===== config.mk =====
export PLATFORM = asap7
export DESIGN_NAME = des_decrypt_core
export DESIGN_NICKNAME = d
export VERILOG_FILES = /design/src/rtl/des_pkg.sv /design/src/rtl/des_feistel_f.sv /design/src/rtl/des_sboxes.sv /design/src/rtl/des_decrypt_core.sv
export SDC_FILE = /design/constraint.sdc
export NUM_CORES = 1
export LEC_CHECK = 0
export BUFFER_PORTS_ARGS = -buffer_cell BUFx2_ASAP7_75t_R
export CAP_MARGIN = 20
export CELL_PAD_IN_SITES_DETAIL_PLACEMENT = 0
export CELL_PAD_IN_SITES_GLOBAL_PLACEMENT = 1
export CORE_ASPECT_RATIO = 1.75
export CORE_MARGIN = 1.5
export CORE_UTILIZATION = 52
export CORNER = BC
export DETAILED_ROUTE_END_ITERATION = 16
export PLACE_DENSITY_LB_ADDON = 0.2
export SLEW_MARGIN = 25
export SYNTH_ARGS = -nofsm -noshare
export SYNTH_HDL_FRONTEND = slang
export SYNTH_SLANG_ARGS = --single-unit
export TNS_END_PERCENT = 100

===== constraint.sdc =====
# times in ps, capacitances in fF
create_clock -name wClk -period 1018 [get_ports wClk]
set_input_delay 152.7 -clock wClk [delete_from_list [all_inputs] [get_ports wClk]]
set_output_delay 152.7 -clock wClk [all_outputs]
set_load 2 [all_outputs]

===== src/rtl/des_pkg.sv =====
// rtl/des_pkg.sv - DES permutation tables, S-box contents, key-schedule constants and FSM state type.
package des_pkg;

  localparam int NUM_ROUNDS = 16;
  localparam int BLOCK_W    = 64;
  localparam int HALF_W     = 32;
  localparam int KEY_HALF_W = 28;
  localparam int SUBKEY_W   = 48;

  typedef enum logic [1:0] {IDLE, ROUND, FINAL} state_t;

  // Right-rotate amounts for decryption: the encryption left-shift schedule played backwards.
  localparam logic [1:0] RSHIFT [0:15] = '{0, 1, 2, 2, 2, 2, 2, 2, 1, 2, 2, 2, 2, 2, 2, 1};

  localparam logic [5:0] IP_T [0:63] = '{
    57, 49, 41, 33, 25, 17,  9,  1,  59, 51, 43, 35, 27, 19, 11,  3,
    61, 53, 45, 37, 29, 21, 13,  5,  63, 55, 47, 39, 31, 23, 15,  7,
    56, 48, 40, 32, 24, 16,  8,  0,  58, 50, 42, 34, 26, 18, 10,  2,
    60, 52, 44, 36, 28, 20, 12,  4,  62, 54, 46, 38, 30, 22, 14,  6};

  localparam logic [5:0] FP_T [0:63] = '{
    39,  7, 47, 15, 55, 23, 63, 31,  38,  6, 46, 14, 54, 22, 62, 30,
    37,  5, 45, 13, 53, 21, 61, 29,  36,  4, 44, 12, 52, 20, 60, 28,
    35,  3, 43, 11, 51, 19, 59, 27,  34,  2, 42, 10, 50, 18, 58, 26,
    33,  1, 41,  9, 49, 17, 57, 25,  32,  0, 40,  8, 48, 16, 56, 24};

  localparam logic [4:0] E_T [0:47] = '{
    31,  0,  1,  2,  3,  4,   3,  4,  5,  6,  7,  8,
     7,  8,  9, 10, 11, 12,  11, 12, 13, 14, 15, 16,
    15, 16, 17, 18, 19, 20,  19, 20, 21, 22, 23, 24,
    23, 24, 25, 26, 27, 28,  27, 28, 29, 30, 31,  0};

  localparam logic [4:0] P_T [0:31] = '{
    15,  6, 19, 20, 28, 11, 27, 16,   0, 14, 22, 25,  4, 17, 30,  9,
     1,  7, 23, 13, 31, 26,  2,  8,  18, 12, 29,  5, 21, 10,  3, 24};

  localparam logic [5:0] PC1_T [0:55] = '{
    56, 48, 40, 32, 24, 16,  8,   0, 57, 49, 41, 33, 25, 17,
     9,  1, 58, 50, 42, 34, 26,  18, 10,  2, 59, 51, 43, 35,
    62, 54, 46, 38, 30, 22, 14,   6, 61, 53, 45, 37, 29, 21,
    13,  5, 60, 52, 44, 36, 28,  20, 12,  4, 27, 19, 11,  3};

  localparam logic [5:0] PC2_T [0:47] = '{
    13, 16, 10, 23,  0,  4,   2, 27, 14,  5, 20,  9,
    22, 18, 11,  3, 25,  7,  15,  6, 26, 19, 12,  1,
    40, 51, 30, 36, 46, 54,  29, 39, 50, 44, 32, 47,
    43, 48, 38, 55, 33, 52,  45, 41, 49, 35, 28, 31};

  // Indexed by {row, column} = {b0, b5, b1..b4} of the 6-bit group.
  localparam logic [3:0] SBOX [0:7][0:63] = '{
    '{14, 4,13, 1, 2,15,11, 8, 3,10, 6,12, 5, 9, 0, 7,  0,15, 7, 4,14, 2,13, 1,10, 6,12,11, 9, 5, 3, 8,
       4, 1,14, 8,13, 6, 2,11,15,12, 9, 7, 3,10, 5, 0, 15,12, 8, 2, 4, 9, 1, 7, 5,11, 3,14,10, 0, 6,13},
    '{15, 1, 8,14, 6,11, 3, 4, 9, 7, 2,13,12, 0, 5,10,  3,13, 4, 7,15, 2, 8,14,12, 0, 1,10, 6, 9,11, 5,
       0,14, 7,11,10, 4,13, 1, 5, 8,12, 6, 9, 3, 2,15, 13, 8,10, 1, 3,15, 4, 2,11, 6, 7,12, 0, 5,14, 9},
    '{10, 0, 9,14, 6, 3,15, 5, 1,13,12, 7,11, 4, 2, 8, 13, 7, 0, 9, 3, 4, 6,10, 2, 8, 5,14,12,11,15, 1,
      13, 6, 4, 9, 8,15, 3, 0,11, 1, 2,12, 5,10,14, 7,  1,10,13, 0, 6, 9, 8, 7, 4,15,14, 3,11, 5, 2,12},
    '{ 7,13,14, 3, 0, 6, 9,10, 1, 2, 8, 5,11,12, 4,15, 13, 8,11, 5, 6,15, 0, 3, 4, 7, 2,12, 1,10,14, 9,
      10, 6, 9, 0,12,11, 7,13,15, 1, 3,14, 5, 2, 8, 4,  3,15, 0, 6,10, 1,13, 8, 9, 4, 5,11,12, 7, 2,14},
    '{ 2,12, 4, 1, 7,10,11, 6, 8, 5, 3,15,13, 0,14, 9, 14,11, 2,12, 4, 7,13, 1, 5, 0,15,10, 3, 9, 8, 6,
       4, 2, 1,11,10,13, 7, 8,15, 9,12, 5, 6, 3, 0,14, 11, 8,12, 7, 1,14, 2,13, 6,15, 0, 9,10, 4, 5, 3},
    '{12, 1,10,15, 9, 2, 6, 8, 0,13, 3, 4,14, 7, 5,11, 10,15, 4, 2, 7,12, 9, 5, 6, 1,13,14, 0,11, 3, 8,
       9,14,15, 5, 2, 8,12, 3, 7, 0, 4,10, 1,13,11, 6,  4, 3, 2,12, 9, 5,15,10,11,14, 1, 7, 6, 0, 8,13},
    '{ 4,11, 2,14,15, 0, 8,13, 3,12, 9, 7, 5,10, 6, 1, 13, 0,11, 7, 4, 9, 1,10,14, 3, 5,12, 2,15, 8, 6,
       1, 4,11,13,12, 3, 7,14,10,15, 6, 8, 0, 5, 9, 2,  6,11,13, 8, 1, 4,10, 7, 9, 5, 0,15,14, 2, 3,12},
    '{13, 2, 8, 4, 6,15,11, 1,10, 9, 3,14, 5, 0,12, 7,  1,15,13, 8,10, 3, 7, 4,12, 5, 6,11, 0,14, 9, 2,
       7,11, 4, 1, 9,12,14, 2, 0, 6,10,13,15, 3, 5, 8,  2, 1,14, 7, 4,10, 8,13,15,12, 9, 0, 3, 5, 6,11}};

endpackage


===== src/rtl/des_feistel_f.sv =====
// rtl/des_feistel_f.sv - combinational DES round function f(R, K): expand, key mix, substitute, permute.
module des_feistel_f
  import des_pkg::*;
(
  input  logic [0:HALF_W-1]   r,
  input  logic [0:SUBKEY_W-1] subkey,
  output logic [0:HALF_W-1]   result
);

  logic [0:SUBKEY_W-1] expanded;
  logic [0:SUBKEY_W-1] mixed;
  logic [0:HALF_W-1]   sout;

  for (genvar i = 0; i < SUBKEY_W; i++) begin : g_expand
    assign expanded[i] = r[E_T[i]];
  end

  assign mixed = expanded ^ subkey;

  S1Box u_s1 (.addr(mixed[0:5]),   .data(sout[0:3]));
  S2Box u_s2 (.addr(mixed[6:11]),  .data(sout[4:7]));
  S3Box u_s3 (.addr(mixed[12:17]), .data(sout[8:11]));
  S4Box u_s4 (.addr(mixed[18:23]), .data(sout[12:15]));
  S5Box u_s5 (.addr(mixed[24:29]), .data(sout[16:19]));
  S6Box u_s6 (.addr(mixed[30:35]), .data(sout[20:23]));
  S7Box u_s7 (.addr(mixed[36:41]), .data(sout[24:27]));
  S8Box u_s8 (.addr(mixed[42:47]), .data(sout[28:31]));

  for (genvar i = 0; i < HALF_W; i++) begin : g_perm
    assign result[i] = sout[P_T[i]];
  end

endmodule


===== src/rtl/des_sboxes.sv =====
// rtl/des_sboxes.sv - combinational DES substitution boxes S1..S8 (6-bit in, 4-bit out).
module S1Box import des_pkg::*; (input logic [0:5] addr, output logic [0:3] data);
  assign data = SBOX[0][{addr[0], addr[5], addr[1:4]}];
endmodule

module S2Box import des_pkg::*; (input logic [0:5] addr, output logic [0:3] data);
  assign data = SBOX[1][{addr[0], addr[5], addr[1:4]}];
endmodule

module S3Box import des_pkg::*; (input logic [0:5] addr, output logic [0:3] data);
  assign data = SBOX[2][{addr[0], addr[5], addr[1:4]}];
endmodule

module S4Box import des_pkg::*; (input logic [0:5] addr, output logic [0:3] data);
  assign data = SBOX[3][{addr[0], addr[5], addr[1:4]}];
endmodule

module S5Box import des_pkg::*; (input logic [0:5] addr, output logic [0:3] data);
  assign data = SBOX[4][{addr[0], addr[5], addr[1:4]}];
endmodule

module S6Box import des_pkg::*; (input logic [0:5] addr, output logic [0:3] data);
  assign data = SBOX[5][{addr[0], addr[5], addr[1:4]}];
endmodule

module S7Box import des_pkg::*; (input logic [0:5] addr, output logic [0:3] data);
  assign data = SBOX[6][{addr[0], addr[5], addr[1:4]}];
endmodule

module S8Box import des_pkg::*; (input logic [0:5] addr, output logic [0:3] data);
  assign data = SBOX[7][{addr[0], addr[5], addr[1:4]}];
endmodule


===== src/rtl/des_decrypt_core.sv =====
// rtl/des_decrypt_core.sv - iterative DES decryption, one Feistel round per clock, subkeys generated K16 first.
module des_decrypt_core
  import des_pkg::*;
#(
  parameter int PARITY_CHECK = 0
) (
  input  logic              wClk,
  input  logic              wReset,
  input  logic              wStart,
  input  logic [0:BLOCK_W-1] wKey,
  input  logic [0:BLOCK_W-1] wCipherText,
  output logic              wReady,
  output logic              wDone,
  output logic [0:BLOCK_W-1] wPlainText,
  output logic              wParityErr
);

  state_t state, state_next;
  logic [3:0] rnd;
  logic [0:HALF_W-1] l_q, r_q;
  logic [0:KEY_HALF_W-1] c_q, d_q;
  logic [0:KEY_HALF_W-1] c_rot, d_rot;
  logic [0:2*KEY_HALF_W-1] cd_rot;
  logic [0:2*KEY_HALF_W-1] pc1_key;
  logic [0:BLOCK_W-1] ip_ct;
  logic [0:BLOCK_W-1] rl;
  logic [0:BLOCK_W-1] fp_out;
  logic [0:SUBKEY_W-1] subkey;
  logic [0:HALF_W-1] f_out;
  logic [7:0] byte_even;
  logic accept, round_en, finish;

  always_ff @(posedge wClk) begin
    if (wReset) state <= IDLE;
    else        state <= state_next;
  end

  always_comb begin
    state_next = state;
    case (state)
      IDLE:    if (accept) state_next = ROUND;
      ROUND:   if (rnd == 4'(NUM_ROUNDS - 1)) state_next = FINAL;
      FINAL:   state_next = accept ? ROUND : IDLE;
      default: state_next = IDLE;
    endcase
  end

  always_comb begin
    wReady   = 1'b0;
    round_en = 1'b0;
    finish   = 1'b0;
    case (state)
      IDLE:  wReady = 1'b1;
      ROUND: round_en = 1'b1;
      FINAL: begin
        wReady = 1'b1;
        finish = 1'b1;
      end
      default: ;
    endcase
  end

  assign accept = wStart & wReady;

  // Static wiring of the fixed permutations.
  for (genvar i = 0; i < BLOCK_W; i++) begin : g_ip_fp
    assign ip_ct[i]  = wCipherText[IP_T[i]];
    assign fp_out[i] = rl[FP_T[i]];
  end

  for (genvar i = 0; i < 2 * KEY_HALF_W; i++) begin : g_pc1
    assign pc1_key[i] = wKey[PC1_T[i]];
  end

  for (genvar i = 0; i < SUBKEY_W; i++) begin : g_pc2
    assign subkey[i] = cd_rot[PC2_T[i]];
  end

  for (genvar b = 0; b < 8; b++) begin : g_parity
    assign byte_even[b] = ~^wKey[8*b +: 8];
  end

  assign rl     = {r_q, l_q};
  assign cd_rot = {c_rot, d_rot};

  always_comb begin
    c_rot = c_q;
    d_rot = d_q;
    case (RSHIFT[rnd])
      2'd1: begin
        c_rot = {c_q[27], c_q[0:26]};
        d_rot = {d_q[27], d_q[0:26]};
      end
      2'd2: begin
        c_rot = {c_q[26:27], c_q[0:25]};
        d_rot = {d_q[26:27], d_q[0:25]};
      end
      default: ;
    endcase
  end

  des_feistel_f u_f (
    .r      (r_q),
    .subkey (subkey),
    .result (f_out)
  );

  // A back-to-back accept in FINAL reloads L/R while the old L/R still feed FP.
  always_ff @(posedge wClk) begin
    if (wReset) begin
      wDone      <= 1'b0;
      wPlainText <= '0;
      wParityErr <= 1'b0;
      rnd        <= '0;
      l_q        <= '0;
      r_q        <= '0;
      c_q        <= '0;
      d_q        <= '0;
    end else begin
      wDone <= finish;
      if (finish) wPlainText <= fp_out;
      if (accept) begin
        l_q        <= ip_ct[0:HALF_W-1];
        r_q        <= ip_ct[HALF_W:BLOCK_W-1];
        c_q        <= pc1_key[0:KEY_HALF_W-1];
        d_q        <= pc1_key[KEY_HALF_W:2*KEY_HALF_W-1];
        rnd        <= '0;
        wParityErr <= (PARITY_CHECK != 0) && (|byte_even);
      end else if (round_en) begin
        l_q <= r_q;
        r_q <= l_q ^ f_out;
        c_q <= c_rot;
        d_q <= d_rot;
        rnd <= rnd + 4'd1;
      end
    end
  end

endmodule


# [After elaboration in Yosys (flattened, before gate mapping)]
# Memories as Yosys holds them, arrays and structs flattened.
# Index checks and enable logic that the tools add are counted.
[totals] romBits=2080 input_bits=131 n_memories=9 output_inout_bits=67 word_cells=90 register_bits=191
[memory_table] memory="(no name shown)" depth=64 width=4 rd=1 rd_clocked_by_memory_dff=0 wr=0 line="des_sboxes.sv:3" source="assign data = SBOX[0][{addr[0], addr[5], addr[1:4]}];"
[memory_table] memory="(no name shown)" depth=64 width=4 rd=1 rd_clocked_by_memory_dff=0 wr=0 line="des_sboxes.sv:7" source="assign data = SBOX[1][{addr[0], addr[5], addr[1:4]}];"
[memory_table] memory="(no name shown)" depth=64 width=4 rd=1 rd_clocked_by_memory_dff=0 wr=0 line="des_sboxes.sv:11" source="assign data = SBOX[2][{addr[0], addr[5], addr[1:4]}];"
[memory_table] memory="(no name shown)" depth=64 width=4 rd=1 rd_clocked_by_memory_dff=0 wr=0 line="des_sboxes.sv:15" source="assign data = SBOX[3][{addr[0], addr[5], addr[1:4]}];"
[memory_table] memory="(no name shown)" depth=64 width=4 rd=1 rd_clocked_by_memory_dff=0 wr=0 line="des_sboxes.sv:19" source="assign data = SBOX[4][{addr[0], addr[5], addr[1:4]}];"
[memory_table] memory="(no name shown)" depth=64 width=4 rd=1 rd_clocked_by_memory_dff=0 wr=0 line="des_sboxes.sv:23" source="assign data = SBOX[5][{addr[0], addr[5], addr[1:4]}];"
[memory_table] memory="+3 memories"
[classes] magnitude_cmp=9 mux=35 n_bitwise=12 n_addsub=1 eq_ne=7 reduce_logical=7
[ops] op="$mux 32" count=4
[ops] op="$mux 28" count=4
[ops] op="$pmux 28 s2" count=2
[ops] op="$mux 4" count=16
[ops] op="$ge 7x7->1 const B" count=8
[ops] op="$not 6->7" count=8
[ops] op="$xor 48x48->48" count=1
[ops] op="$xor 32x32->32" count=1
[ops] op="$mux 2" count=4
[ops] op="$pmux 2 s3" count=1
[ops] op="$ge 5x5->1 const B" count=1
[ops] op="$not 4->5" count=1
[ops] op="$add 4x1->4 const B" count=1
[ops] op="$eq 2x1->1 const B" count=2
[ops] op="$eq 2x2->1 const B" count=2
[ops] op="$eq 4x4->1 const B" count=1
[ops] op="$mux 1" count=4
[ops] op="$ne 2x2->1 const B" count=2
[ops] op="$reduce_and 2->1" count=2
[ops] op="$reduce_or 2->1" count=2
[ops] op="$reduce_bool 3->1" count=1
[ops] op="$logic_not 2->1" count=1
[ops] op="$reduce_bool 2->1" count=1
[ops] op="$and 1x1->1" count=1

# [Depth between registers and ports, before layout]
# Gate-level depths: netlist of the first run.
[depth] ltp_word=14 mapped_depth=15 depth_no_buf=10

# [Modules after synthesis]
# Synthesis of the first run repeated with hierarchy kept, for this count alone.
[hier_totals] hier_cells=1941 area_unflattened_um2=234.199
[modules_own_cells] module="des_decrypt_core" cells_per_inst=1086 seq_area_each_um2=55.696 area_per_inst_um2=141.105 instances=1
[modules_own_cells] module="S3Box" cells_per_inst=108 seq_area_each_um2=0.000 area_per_inst_um2=11.125 instances=1
[modules_own_cells] module="S6Box" cells_per_inst=104 seq_area_each_um2=0.000 area_per_inst_um2=11.066 instances=1
[modules_own_cells] module="S1Box" cells_per_inst=104 seq_area_each_um2=0.000 area_per_inst_um2=10.760 instances=1
[modules_own_cells] module="S5Box" cells_per_inst=102 seq_area_each_um2=0.000 area_per_inst_um2=10.716 instances=1
[modules_own_cells] module="S2Box" cells_per_inst=100 seq_area_each_um2=0.000 area_per_inst_um2=10.498 instances=1
[modules_own_cells] module="S8Box" cells_per_inst=103 seq_area_each_um2=0.000 area_per_inst_um2=10.439 instances=1
[modules_own_cells] module="S4Box" cells_per_inst=94 seq_area_each_um2=0.000 area_per_inst_um2=10.104 instances=1
[modules_own_cells] module="S7Box" cells_per_inst=92 seq_area_each_um2=0.000 area_per_inst_um2=9.987 instances=1
[modules_own_cells] module="des_feistel_f" cells_per_inst=48 seq_area_each_um2=0.000 area_per_inst_um2=8.398 instances=1

# [Least setup slack after synthesis of the first run]
# OpenSTA, ideal clock, no wires.
[synth_path] kind="reg-to-reg" from="reg rnd[0]" to="reg r_q[11] (netlist name)" setup_ps=15.2 path_stages_with_launch=15 period_less_slack_ps=353.3 path_slack_ps=664.7 arrival_ps=338.1 required_ps=1002.8 path_buffers=4 cell_sequence="DFFHQNx1 -> BUFx4f -> OR4x2 -> OA21x2 -> BUFx6f -> BUFx6f -> AOI221x1 -> AOI211x1 -> BUFx6f -> AO21x1 -> AO22x1 -> AO221x1 -> AOI22x1 -> AO21x1 -> AND3x2"
[synth_between] elab_chain_cells=14 elab_cells_between_ends=15 classes_between="2 x eq/ne; 7 x mux; 4 x bitwise; 2 x memory"
[synth_lines] element="start: declaration" line="des_decrypt_core.sv:19" source="logic [3:0] rnd;"
[synth_lines] element="start signal: assignment" line="des_decrypt_core.sv:134" source="rnd <= rnd + 4'd1;"
[synth_lines] element="$not 4->5 (implied by the code) (*)" line="des_decrypt_core.sv:89" source="case (RSHIFT[rnd])"
[synth_lines] element="$mem_v2 16x2 (*)"
[synth_lines] element="$mux 2 (implied by the code) (*) (2 in series)" line="des_decrypt_core.sv:89"
[synth_lines] element="$eq 2x2->1 / $eq 2x1->1 (equally long branches)" line="des_decrypt_core.sv:89"
[synth_lines] element="$pmux 28 s2 (*)" line="des_decrypt_core.sv:89"
[synth_lines] element="$xor 48x48->48 (*)" line="des_feistel_f.sv:18" source="assign mixed = expanded ^ subkey;"
[synth_lines] element="$not 6->7 (implied by the code) (*)" line="des_sboxes.sv:27" source="assign data = SBOX[6][{addr[0], addr[5], addr[1:4]}];"
[synth_lines] element="$mem_v2 64x4 (*)"
[synth_lines] element="$mux 4 (implied by the code) (*) (2 in series)" line="des_sboxes.sv:27"
[synth_lines] element="$xor 32x32->32 (*)" line="des_decrypt_core.sv:131" source="r_q <= l_q ^ f_out;"
[synth_lines] element="$mux 32 (*)" line="des_decrypt_core.sv:129" source="end else if (round_en) begin"
[synth_lines] element="$mux 32 (*)" line="des_decrypt_core.sv:122" source="if (accept) begin"
[synth_lines] element="end signal: assignment" line="des_decrypt_core.sv:124" source="r_q <= ip_ct[HALF_W:BLOCK_W-1];"
[synth_lines] element="end signal: assignment" line="des_decrypt_core.sv:131"
[synth_lines] element="end: declaration" line="des_decrypt_core.sv:20" source="logic [0:HALF_W-1] l_q, r_q;"
# Every way passes the cells marked *; elsewhere a longest branch is shown, timed or not. The select of a mux whose other input is x is not followed.
# A chain may end at the register's enable or synchronous reset.

# [Final worst setup path of the first run]
[layout_path] from="reg rnd[0]" to="reg r_q[13] (netlist name)"
[layout_between] elab_chain_cells=14 elab_cells_between_ends=15 classes_between="2 x eq/ne; 7 x mux; 4 x bitwise; 2 x memory"
[layout_lines] element="$not 4->5 (implied by the code) (*)" line="des_decrypt_core.sv:89"
[layout_lines] element="$mem_v2 16x2 (*)"
[layout_lines] element="$mux 2 (implied by the code) (*) (2 in series)" line="des_decrypt_core.sv:89"
[layout_lines] element="$eq 2x2->1 / $eq 2x1->1 (equally long branches)" line="des_decrypt_core.sv:89"
[layout_lines] element="$pmux 28 s2 (*)" line="des_decrypt_core.sv:89"
[layout_lines] element="$xor 48x48->48 (*)" line="des_feistel_f.sv:18"
[layout_lines] element="$not 6->7 (implied by the code) (*)" line="des_sboxes.sv:19"
[layout_lines] element="$mem_v2 64x4 (*)"
[layout_lines] element="$mux 4 (implied by the code) (*) (2 in series)" line="des_sboxes.sv:19"
[layout_lines] element="$xor 32x32->32 (*)" line="des_decrypt_core.sv:131"
[layout_lines] element="$mux 32 (*)" line="des_decrypt_core.sv:129"
[layout_lines] element="$mux 32 (*)" line="des_decrypt_core.sv:122"
# Marked as above.

==> impl_metrics.env, run 1 <==
export IMPL_reg2reg_from="rnd[0]"
export IMPL_cp_required_ps=1076
export IMPL_hold_viol=0
export IMPL_cp_max_fo=55
export IMPL_r2r_end="r_q[13]"
export IMPL_layout_cells_non_filler=2537
export IMPL_syn_area_um2=276.8
export IMPL_area_delta_synth_final_pct=4.636
export IMPL_ys_ff_latch=191
export IMPL_r2r_cells=11
export IMPL_cts_buffers=17
export IMPL_grt_first_pass_wirelength_um=12050
export IMPL_gp_congestion=0.5898
export IMPL_die_w_um=20.44
export IMPL_vias=24323
export IMPL_yosys_top_cells_area="DFFHQNx1, OA211x2, AND2x2, BUFx2, AO32x1"
export IMPL_drt_iter0_drc=910
export IMPL_postSynthAreaPerCell_um2=0.1196
export IMPL_yosysWarnings=1
export IMPL_crit_type="register to register"
export IMPL_tightestPinTransition_ps=219.1
export IMPL_drive_gt1_share_pct=39.65
export IMPL_portBuffers=188
export IMPL_dieArea_um2=685.1
export IMPL_rsz0062_at_grt="no"
export IMPL_htree_levels=4
export IMPL_synth_top_cell_area_share_pct=20.12
export IMPL_synth_distinct_cells=43
export IMPL_core_rowCount=112
export IMPL_postCtsSetupRepairBufs=0
export IMPL_start_util_pct=52.63
export IMPL_synthArstFlopShare_pct=0
export IMPL_drv_cap=0
export IMPL_clk_latency_ps=66
export IMPL_vdd_drop_max_mv=2.207
export IMPL_synth_flop_cell="DFFHQNx1"
export IMPL_worst_setup_path_end_kind="register"
export IMPL_fin_skew_ps=8.181
export IMPL_total_power_mw=1.562
export IMPL_cts_hold_fix_buffers=0
export IMPL_ff2ff_setup_slack_ps=459
export IMPL_clk_pin_slew_ps=14
export IMPL_grt_start_max_net_pins=159
export IMPL_p_leak_nw=178.7
export IMPL_setup_viol=0
export IMPL_wl_um=8241
export IMPL_ant_nets=0
export IMPL_critPathArrivalTime_ps=618
export IMPL_core_area_um2=525.8
export IMPL_p_per_area_mw_per_mm2=5395
export IMPL_min_to="r_q[16]"
export IMPL_wire_per_inst_um=3.248
export IMPL_nets=2431
export IMPL_drc=0
export IMPL_num_io_pins=198
export IMPL_cts_tree="built"
export IMPL_synth_top_cell_by_area="DFFHQNx1"
export IMPL_fin_tns_setup_ps=0
export IMPL_dp_cells=2501
export IMPL_vias_per_cell=9.587
export IMPL_period_needed_ps=559.2
export IMPL_finalCritPeriodShare_pct=54.93
export IMPL_worst_slack_ps=458.8
export IMPL_cp_start_kind="register"
export IMPL_postCtsResizedCells=0
export IMPL_synthCells=2314
export IMPL_cts_root_buf="BUFx8"
export IMPL_die_height_um=33.52
export IMPL_hpwl_um=5892
export IMPL_hold_path_startpoint="l_q[16]"
export IMPL_whs_path_depth=2
export IMPL_yosysSeqAreaShare_pct=20.12
export IMPL_diodes=0
export IMPL_max_slew_margin_pct=31.54
export IMPL_utilization_pct=55.07
export IMPL_slew_viol_final=0
export IMPL_track_usage_pct=13.91
export IMPL_syn_nets=2445
export IMPL_fillerInstances=2733
export IMPL_outcome="completed"
export IMPL_overflow=0
export IMPL_hp_class="register to register"
export IMPL_cts_buffer_depth=2
export IMPL_cts_sink_count=191
export IMPL_post_place_ws_ps=472.1
export IMPL_drtPass1Iterations=4
export IMPL_grt_pass1_vias=20598
export IMPL_clock_fmax_ghz=1.788
stage by stage:
step | instance area, µm² | hold WS, ps
floorplan | 276.8 | 45.14
global placement | 280.1 | 47.59
detailed placement | 280.1 | 47.80
CTS | 289.0 | 48.11
global route | 289.6 | 50.63
finish | 289.6 | 48.31
cells in the final DEF, fill, tap and decap left out, types with 19 or more instances in the layout:
cell / count
AO211x2: 39
AND4x1: 19
AND3x1: 83
AOI211x1: 68
AO21x1: 172
AND2x2: 185
NAND2x1: 79
OA222x2: 46
BUFx2: 188
AO32x1: 132
INVx1: 208
NOR2x1: 85
OR4x1: 21
DFFHQNx1: 189
OAI21x1: 24
OA211x2: 179
AOI21x1: 21
AO221x1: 57
OR3x1: 119
AOI221x1: 46
OA21x2: 128
XNOR2x2: 40
cell usage after synthesis (57+ instances only):
master and count:
OR3x1 119, OA211x2 179, AO221x1 57, AO21x1 172, NAND2x1 80, AND2x2 185
AND3x1 83, BUFx2 217, NOR2x1 85, OA21x2 128, AO32x1 132, INVx1 210
AOI211x1 68, DFFHQNx1 191
registers in the layout (all words and copies together) (netlist names):
signal,flops
c_q,28
d_q,28
l_q,32
r_q,32
rnd,4
state,2
wDone,1
wPlainText,64
logic make-up after synthesis:
logic type	share of synthesized area (%)
and+or+nand+nor	21.37
xor gates and xnor gates	2.824
AOI/OAI and AO/OA	45.25
adders and majority gates	0.2845
buffers and inverters	10.13
DFF	20.12
other	0.01580
worst max-delay path by stage:
stage	slack, ps	cells past startpoint	end	from
after global routing	451	11	r_q[13]	rnd[0]
after CTS	468	11	r_q[21]	rnd[0]
after detailed placement	472	11	r_q[13]	rnd[0]
after floorplan	665	14	r_q[11]	rnd[0]
after global placement	477	11	r_q[31]	rnd[0]
final	459	11	r_q[13]	rnd[0]
report_power, final:
part | total [mW] | switching [mW] | internal, mW
registers | 0.359 | 0.0419 | 0.317
logic | 0.868 | 0.457 | 0.411
clock network | 0.335 | 0.154 | 0.181
worst max-delay path, stage by stage, from the launching register on:
cell and delay (ps):
DFFHQNx1 61, OR4x2 48, OA21x2 58, BUFx3 59, AOI221x1 30, AOI211x1 95
OA211x2 55, AO221x1 23, AND2x2 15, OA21x2 19, OR5x1 31, OA211x2 26
final cells by class:
class                   instances  area (µm²)  area share, %
flip-flops and latches        191       55.72          19.24
well taps                     224       6.532          2.256
clock inverters                13       3.062          1.057
inverters                     210       9.215          3.182
clock buffers                  19       5.861          2.024
tie cells                       1     0.04374        0.01510
multi-input cells            1669       193.1          66.67
repair buffers                210       16.10          5.558
per-layer routing:
| layer | vias up | routed length, µm | track usage, % |
|---|---|---|---|
| M1 | 8794 | - | - |
| M2 | 13509 | 2932 | 31.83 |
| M3 | 1891 | 4233 | 29.70 |
| M4 | 125 | 924 | 3.238 |
| M5 | 2 | 146 | 2.354 |
| M6 | 2 | 0 | 0 |
| M7 | - | 3 | 0 |
(Power assumes the default switching activity.)
==> inputs of run 2 (changes only) <==
CORE_UTILIZATION = 48   (was 52)
clock period = 552 ps   (was 1018 ps; I/O delays follow)
==> run 2 against run 1 <==
Total power grew 86%. Critical path depth is the same. Non-clock buffer count grew 24. Sequential cell count is the same. Register-to-register slack lost 400 ps. Count of clock-buffer cells in the layout grew 1. Cell count grew 1.3%. Clock skew grew 0.56 ps. Combinational power grew 85%. Global-route usage shrank 0.54 points. Die area grew 7.3%. Clock power grew 86%. Critical path type unchanged. Largest power group unchanged.
==> impl_metrics.env, run 2 (same netlist as run 1, synthesis figures left out) <==
export IMPL_fin_tns_setup_ps=0
export IMPL_clock_fmax_ghz=2.020
export IMPL_htree_levels=4
export IMPL_core_rowCount=117
export IMPL_rsz0062_at_grt="no"
export IMPL_drive_gt1_share_pct=40.27
export IMPL_cp_max_fo=31
export IMPL_start_util_pct=48.43
export IMPL_vias_per_cell=9.451
export IMPL_worst_setup_path_end_kind="register"
export IMPL_cp_start_kind="register"
export IMPL_hp_class="input pin to register"
export IMPL_grt_pass1_vias=20800
export IMPL_cts_tree="built"
export IMPL_num_io_pins=198
export IMPL_finalCritPeriodShare_pct=89.70
export IMPL_die_height_um=34.76
export IMPL_cts_sink_count=191
export IMPL_final_cell_mix="INVx1, DFFHQNx1, BUFx2"
export IMPL_clk_latency_ps=66
export IMPL_wire_per_inst_um=3.319
export IMPL_grt_start_max_net_pins=104
export IMPL_core_area_um2=571.5
export IMPL_postCtsResizedCells=0
export IMPL_diodes=0
export IMPL_hold_viol=0
export IMPL_postCtsSetupRepairBufs=0
export IMPL_outcome="completed"
export IMPL_ff2ff_setup_slack_ps=57
export IMPL_area_delta_synth_final_pct=5.705
export IMPL_p_leak_nw=181.9
export IMPL_startpoint="rnd[0]"
export IMPL_critPathArrivalTime_ps=553
export IMPL_dieArea_um2=735.3
export IMPL_cts_buffer_depth=2
export IMPL_clk_pin_slew_ps=17
export IMPL_period_needed_ps=495.2
export IMPL_p_per_area_mw_per_mm2=9913
export IMPL_hpwl_um=6289
export IMPL_layout_cells_non_filler=2571
export IMPL_final_common_cell="INVx1"
export IMPL_setup_viol=0
export IMPL_nets=2455
export IMPL_largest_reg_flops=64
export IMPL_hold_path_startpoint="wCipherText[63]"
export IMPL_drc=0
export IMPL_top_register="wPlainText"
export IMPL_max_slew_margin_pct=33.34
export IMPL_critPathCapture="r_q[13]"
export IMPL_top_regs="wPlainText: 64 flops, l_q: 32 flops, r_q: 32 flops"
export IMPL_grt_first_pass_wirelength_um=12480
export IMPL_drtPass1Iterations=5
export IMPL_timing_hold_ws_ps=35.43
export IMPL_portBuffers=188
export IMPL_tightestPinTransition_ps=213.3
export IMPL_overflow=0
export IMPL_vdd_drop_max_mv=4.164
export IMPL_r2r_cells=11
export IMPL_worst_slack_ps=56.84
export IMPL_wl_um=8532
export IMPL_crit_type="register to register"
export IMPL_drt_iter0_drc=828
export IMPL_cts_root_buf="BUFx8"
export IMPL_slew_viol_final=0
export IMPL_cp_required_ps=610
export IMPL_track_usage_pct=13.38
export IMPL_vias=24299
export IMPL_drv_cap=0
export IMPL_gp_congestion=0.6042
export IMPL_cts_hold_fix_buffers=0
export IMPL_r2r_end="r_q[13]"
export IMPL_post_place_ws_ps=71.94
export IMPL_dp_cells=2537
export IMPL_fin_skew_ps=8.739
export IMPL_reg2reg_from="rnd[0]"
export IMPL_cts_buffers=17
export IMPL_die_w_um=21.15
export IMPL_ant_nets=0
[run 2: cell types whose count changed in the layout (fill, tap and decap cells not counted), sizes merged]
cell and delta:
CKINVDC -1, BUF +25
[run 2: worst min-delay path by stage]
stage	endpoint	slack (ps)	cells past startpoint
final	l_q[24]	35	2
after global routing	l_q[5]	33	2
after CTS	l_q[12]	33	2
after detailed placement	wPlainText[50]	51	2
after global placement	r_q[16]	51	2
after floorplan	r_q[16]	45	2
[run 2: per-stage QoR]
step	power [mW]	area, µm²	utilization, %
2_1_floorplan	2.102	276.8	-
3_3_place_gp	2.254	283.0	49.52
3_5_place_dp	2.268	283.0	49.52
4_1_cts	2.881	292.0	51.09
5_1_grt	2.974	292.5	51.19
6_report	2.900	292.5	51.19
[run 2: power breakdown]
| part | leakage, nW | internal, mW | switching, mW | total, mW |
|---|---|---|---|---|
| Sequential | 31.2 | 0.585 | 0.0791 | 0.664 |
| Combinational | 143 | 0.762 | 0.851 | 1.61 |
| Clock | 7.67 | 0.351 | 0.271 | 0.623 |
[run 2: critical path, stage by stage, from the launching register on]
cell      delay (ps)
DFFHQNx1          62
OR4x2             48
OA21x2            48
BUFx3             40
AOI221x1          24
AOI211x1          70
OA211x2           59
AO221x1           23
AND2x2            15
OA21x2            18
OR5x1             31
OA211x2           26
[run 2: layout make-up]
type / instances / area, µm²
Sequential cell: 191 / 55.72
Clock buffer: 20 / 6.255
Timing Repair Buffer: 234 / 18.72
Tap cell: 234 / 6.823
Inverter: 210 / 9.215
Tie cell: 1 / 0.04374
Fill cell: 3028 / 278.9
Clock inverter: 12 / 2.712
Multi-Input combinational cell: 1669 / 193.1
[run 2: metal layers]
metal | up-vias | part of all wire, % | routed length, µm | global-route usage (%)
M4 | 110 | 11 | 913 | 3.370
M7 | - | 0 | 0 | 0
M2 | 13574 | 36 | 3084 | 29.90
M1 | 8842 | - | - | -
M3 | 1771 | 51 | 4365 | 28.77
M6 | 0 | 0 | 0 | 0
M5 | 2 | 2.0 | 169 | 2.403
==> inputs of run 3 (changes only) <==
PLACE_DENSITY = 0.95   (was not set)
PLACE_DENSITY_LB_ADDON = not set   (was 0.2)
==> run 3 against run 2 <==
Clock power down 7.4%. Register-to-register slack better by 9 ps. Count of clock-buffer cells in the layout down 1. Via count up 2.0%. Wire length down 4.0%.
==> impl_metrics.env, run 3 (same netlist as run 1, synthesis figures left out) <==
export IMPL_vdd_drop_max_mv=3.740
export IMPL_ant_nets=0
export IMPL_clk_pin_slew_ps=13
export IMPL_fin_tns_setup_ps=0
export IMPL_hpwl_um=6134
export IMPL_grt_start_max_net_pins=76
export IMPL_max_slew_margin_pct=37.68
export IMPL_cts_buffer_depth=2
export IMPL_clk_latency_ps=65
export IMPL_clock_fmax_ghz=2.055
export IMPL_drive_gt1_share_pct=40.34
export IMPL_gp_congestion=0.6388
export IMPL_outcome="completed"
export IMPL_dieArea_um2=735.3
export IMPL_setup_viol=0
export IMPL_cts_tree="built"
export IMPL_portBuffers=188
export IMPL_utilization_pct=51.10
export IMPL_cp_slowest_cell="AOI211x1"
export IMPL_fin_skew_ps=7.862
export IMPL_htree_levels=4
export IMPL_track_usage_pct=12.84
export IMPL_drtPass1Iterations=5
export IMPL_die_w_um=21.15
export IMPL_cp_max_fo=37
export IMPL_overflow=0
export IMPL_cts_buffers=17
export IMPL_crit_type="register to register"
export IMPL_wl_um=8193
export IMPL_design_area_um2=292.0
export IMPL_tightestPinTransition_ps=199.4
export IMPL_core_area_um2=571.5
export IMPL_p_leak_nw=180.8
export IMPL_cp_required_ps=610
export IMPL_final_common_cell="INVx1"
export IMPL_grt_pass1_vias=21497
export IMPL_reg2reg_from="rnd[0]"
export IMPL_cts_sink_count=191
export IMPL_nets=2458
export IMPL_startpoint="rnd[0]"
export IMPL_core_rowCount=117
export IMPL_critPathArrivalTime_ps=545
export IMPL_period_needed_ps=486.6
export IMPL_hold_viol=0
export IMPL_p_per_area_mw_per_mm2=9769
export IMPL_cts_root_buf="BUFx8"
export IMPL_drv_cap=0
export IMPL_top_register="wPlainText"
export IMPL_cts_hold_fix_buffers=0
export IMPL_critPathBufInv=1
export IMPL_final_cell_mix="INVx1, DFFHQNx1, BUFx2"
export IMPL_area_delta_synth_final_pct=5.505
export IMPL_finalCritPeriodShare_pct=88.15
export IMPL_grt_first_pass_wirelength_um=12160
export IMPL_cp_start_kind="register"
export IMPL_postCtsResizedCells=0
export IMPL_start_util_pct=48.43
export IMPL_worst_setup_path_end_kind="register"
export IMPL_vias_per_cell=9.631
export IMPL_worstPathCellList="OR4x2 -> OA21x2 -> BUFx6f -> AOI221x1 -> AOI211x1 -> OA211x2 -> AO221x1 -> AND2x2 -> OA21x2 -> OR5x1 -> OA211x2"
export IMPL_rsz0062_at_grt="no"
export IMPL_crit_family="compound AO/OA/AOI/OAI gates"
export IMPL_hp_class="input pin to register"
export IMPL_largest_reg_flops=64
export IMPL_die_height_um=34.76
export IMPL_vias=24789
export IMPL_top_regs="wPlainText: 64 flops, l_q: 32 flops, r_q: 32 flops"
export IMPL_wire_per_inst_um=3.183
export IMPL_num_io_pins=198
export IMPL_postCtsSetupRepairBufs=0
export IMPL_hold_path_startpoint="wCipherText[39]"
export IMPL_cpPeakStageDelay_ps=66
export IMPL_slew_viol_final=0
export IMPL_drt_iter0_drc=996
export IMPL_placed_area_um2=283.3
export IMPL_drc=0
export IMPL_diodes=0
==> run 3: cell count changes in the layout (fill, tap and decap cells not counted), moves of 2 or more <==
cell,delta
BUFx3,+9
BUFx6f,-5
BUFx24,-2
CKINVDCx5p33,+2
INVx5,+2
INVx6,-2
==> run 3: layer usage <==
metal	routed length, µm	GRT usage (%)	share of wire [%]	vias up
M5	390	4.251	4.8	4
M4	1077	2.875	13	218
M1	-	-	-	8845
M6	0	0	0	4
M7	15	0.2061	0.18	-
M3	4210	28.03	51	2406
M2	2499	26.69	31	13312
==> run 3: worst paths after layout <==
| check | cells after the start | slack [ps] | to |
|---|---|---|---|
| worst max-delay path | 11 | 65 | r_q[13] |
| worst min-delay path | 2 | 38 | l_q[27] |
| worst max register to register | 11 | 65 | r_q[13] |
| worst min register to register | 2 | 48 | r_q[16] |
==> run 3: cell type report <==
class / instances / area, µm²
Fill cell: 2893 / 279.5
Clock buffer: 19 / 5.497
Tap cell: 234 / 6.823
Sequential cell: 191 / 55.72
Timing Repair Buffer: 237 / 18.40
Tie cell: 1 / 0.04374
Multi-Input combinational cell: 1669 / 193.1
Inverter: 210 / 9.215
Clock inverter: 13 / 3.237
==> run 3: worst register-to-register path: cells and delay by family, from the launching register on <==
kind	cells	stage delay [ps]
AO/OA/AOI/OAI	7	279
buffers and inverters	1	45
flip-flops	1	61
AND/OR/NAND/NOR	3	97
==> run 3: power by group <==
part           switching [mW]  leakage (nW)  total [mW]  internal [mW]
Clock                   0.268          6.92       0.577          0.309
Combinational           0.856           143        1.61          0.759
Sequential             0.0756          31.2       0.661          0.585
==> run 3: metrics by stage <==
stage / total power, mW / setup WS [ps] / cells / hold slack, ps
floorplan: 2.102 / 198.7 / 2314 / 45.14
global placement: 2.236 / 80.85 / 2541 / 46.97
detailed placement: 2.264 / 74.11 / 2542 / 47.46
CTS: 2.828 / 76.74 / 2574 / 33.18
global route: 2.915 / 54.83 / 2574 / 36.45
finish: 2.853 / 65.41 / 2574 / 37.82
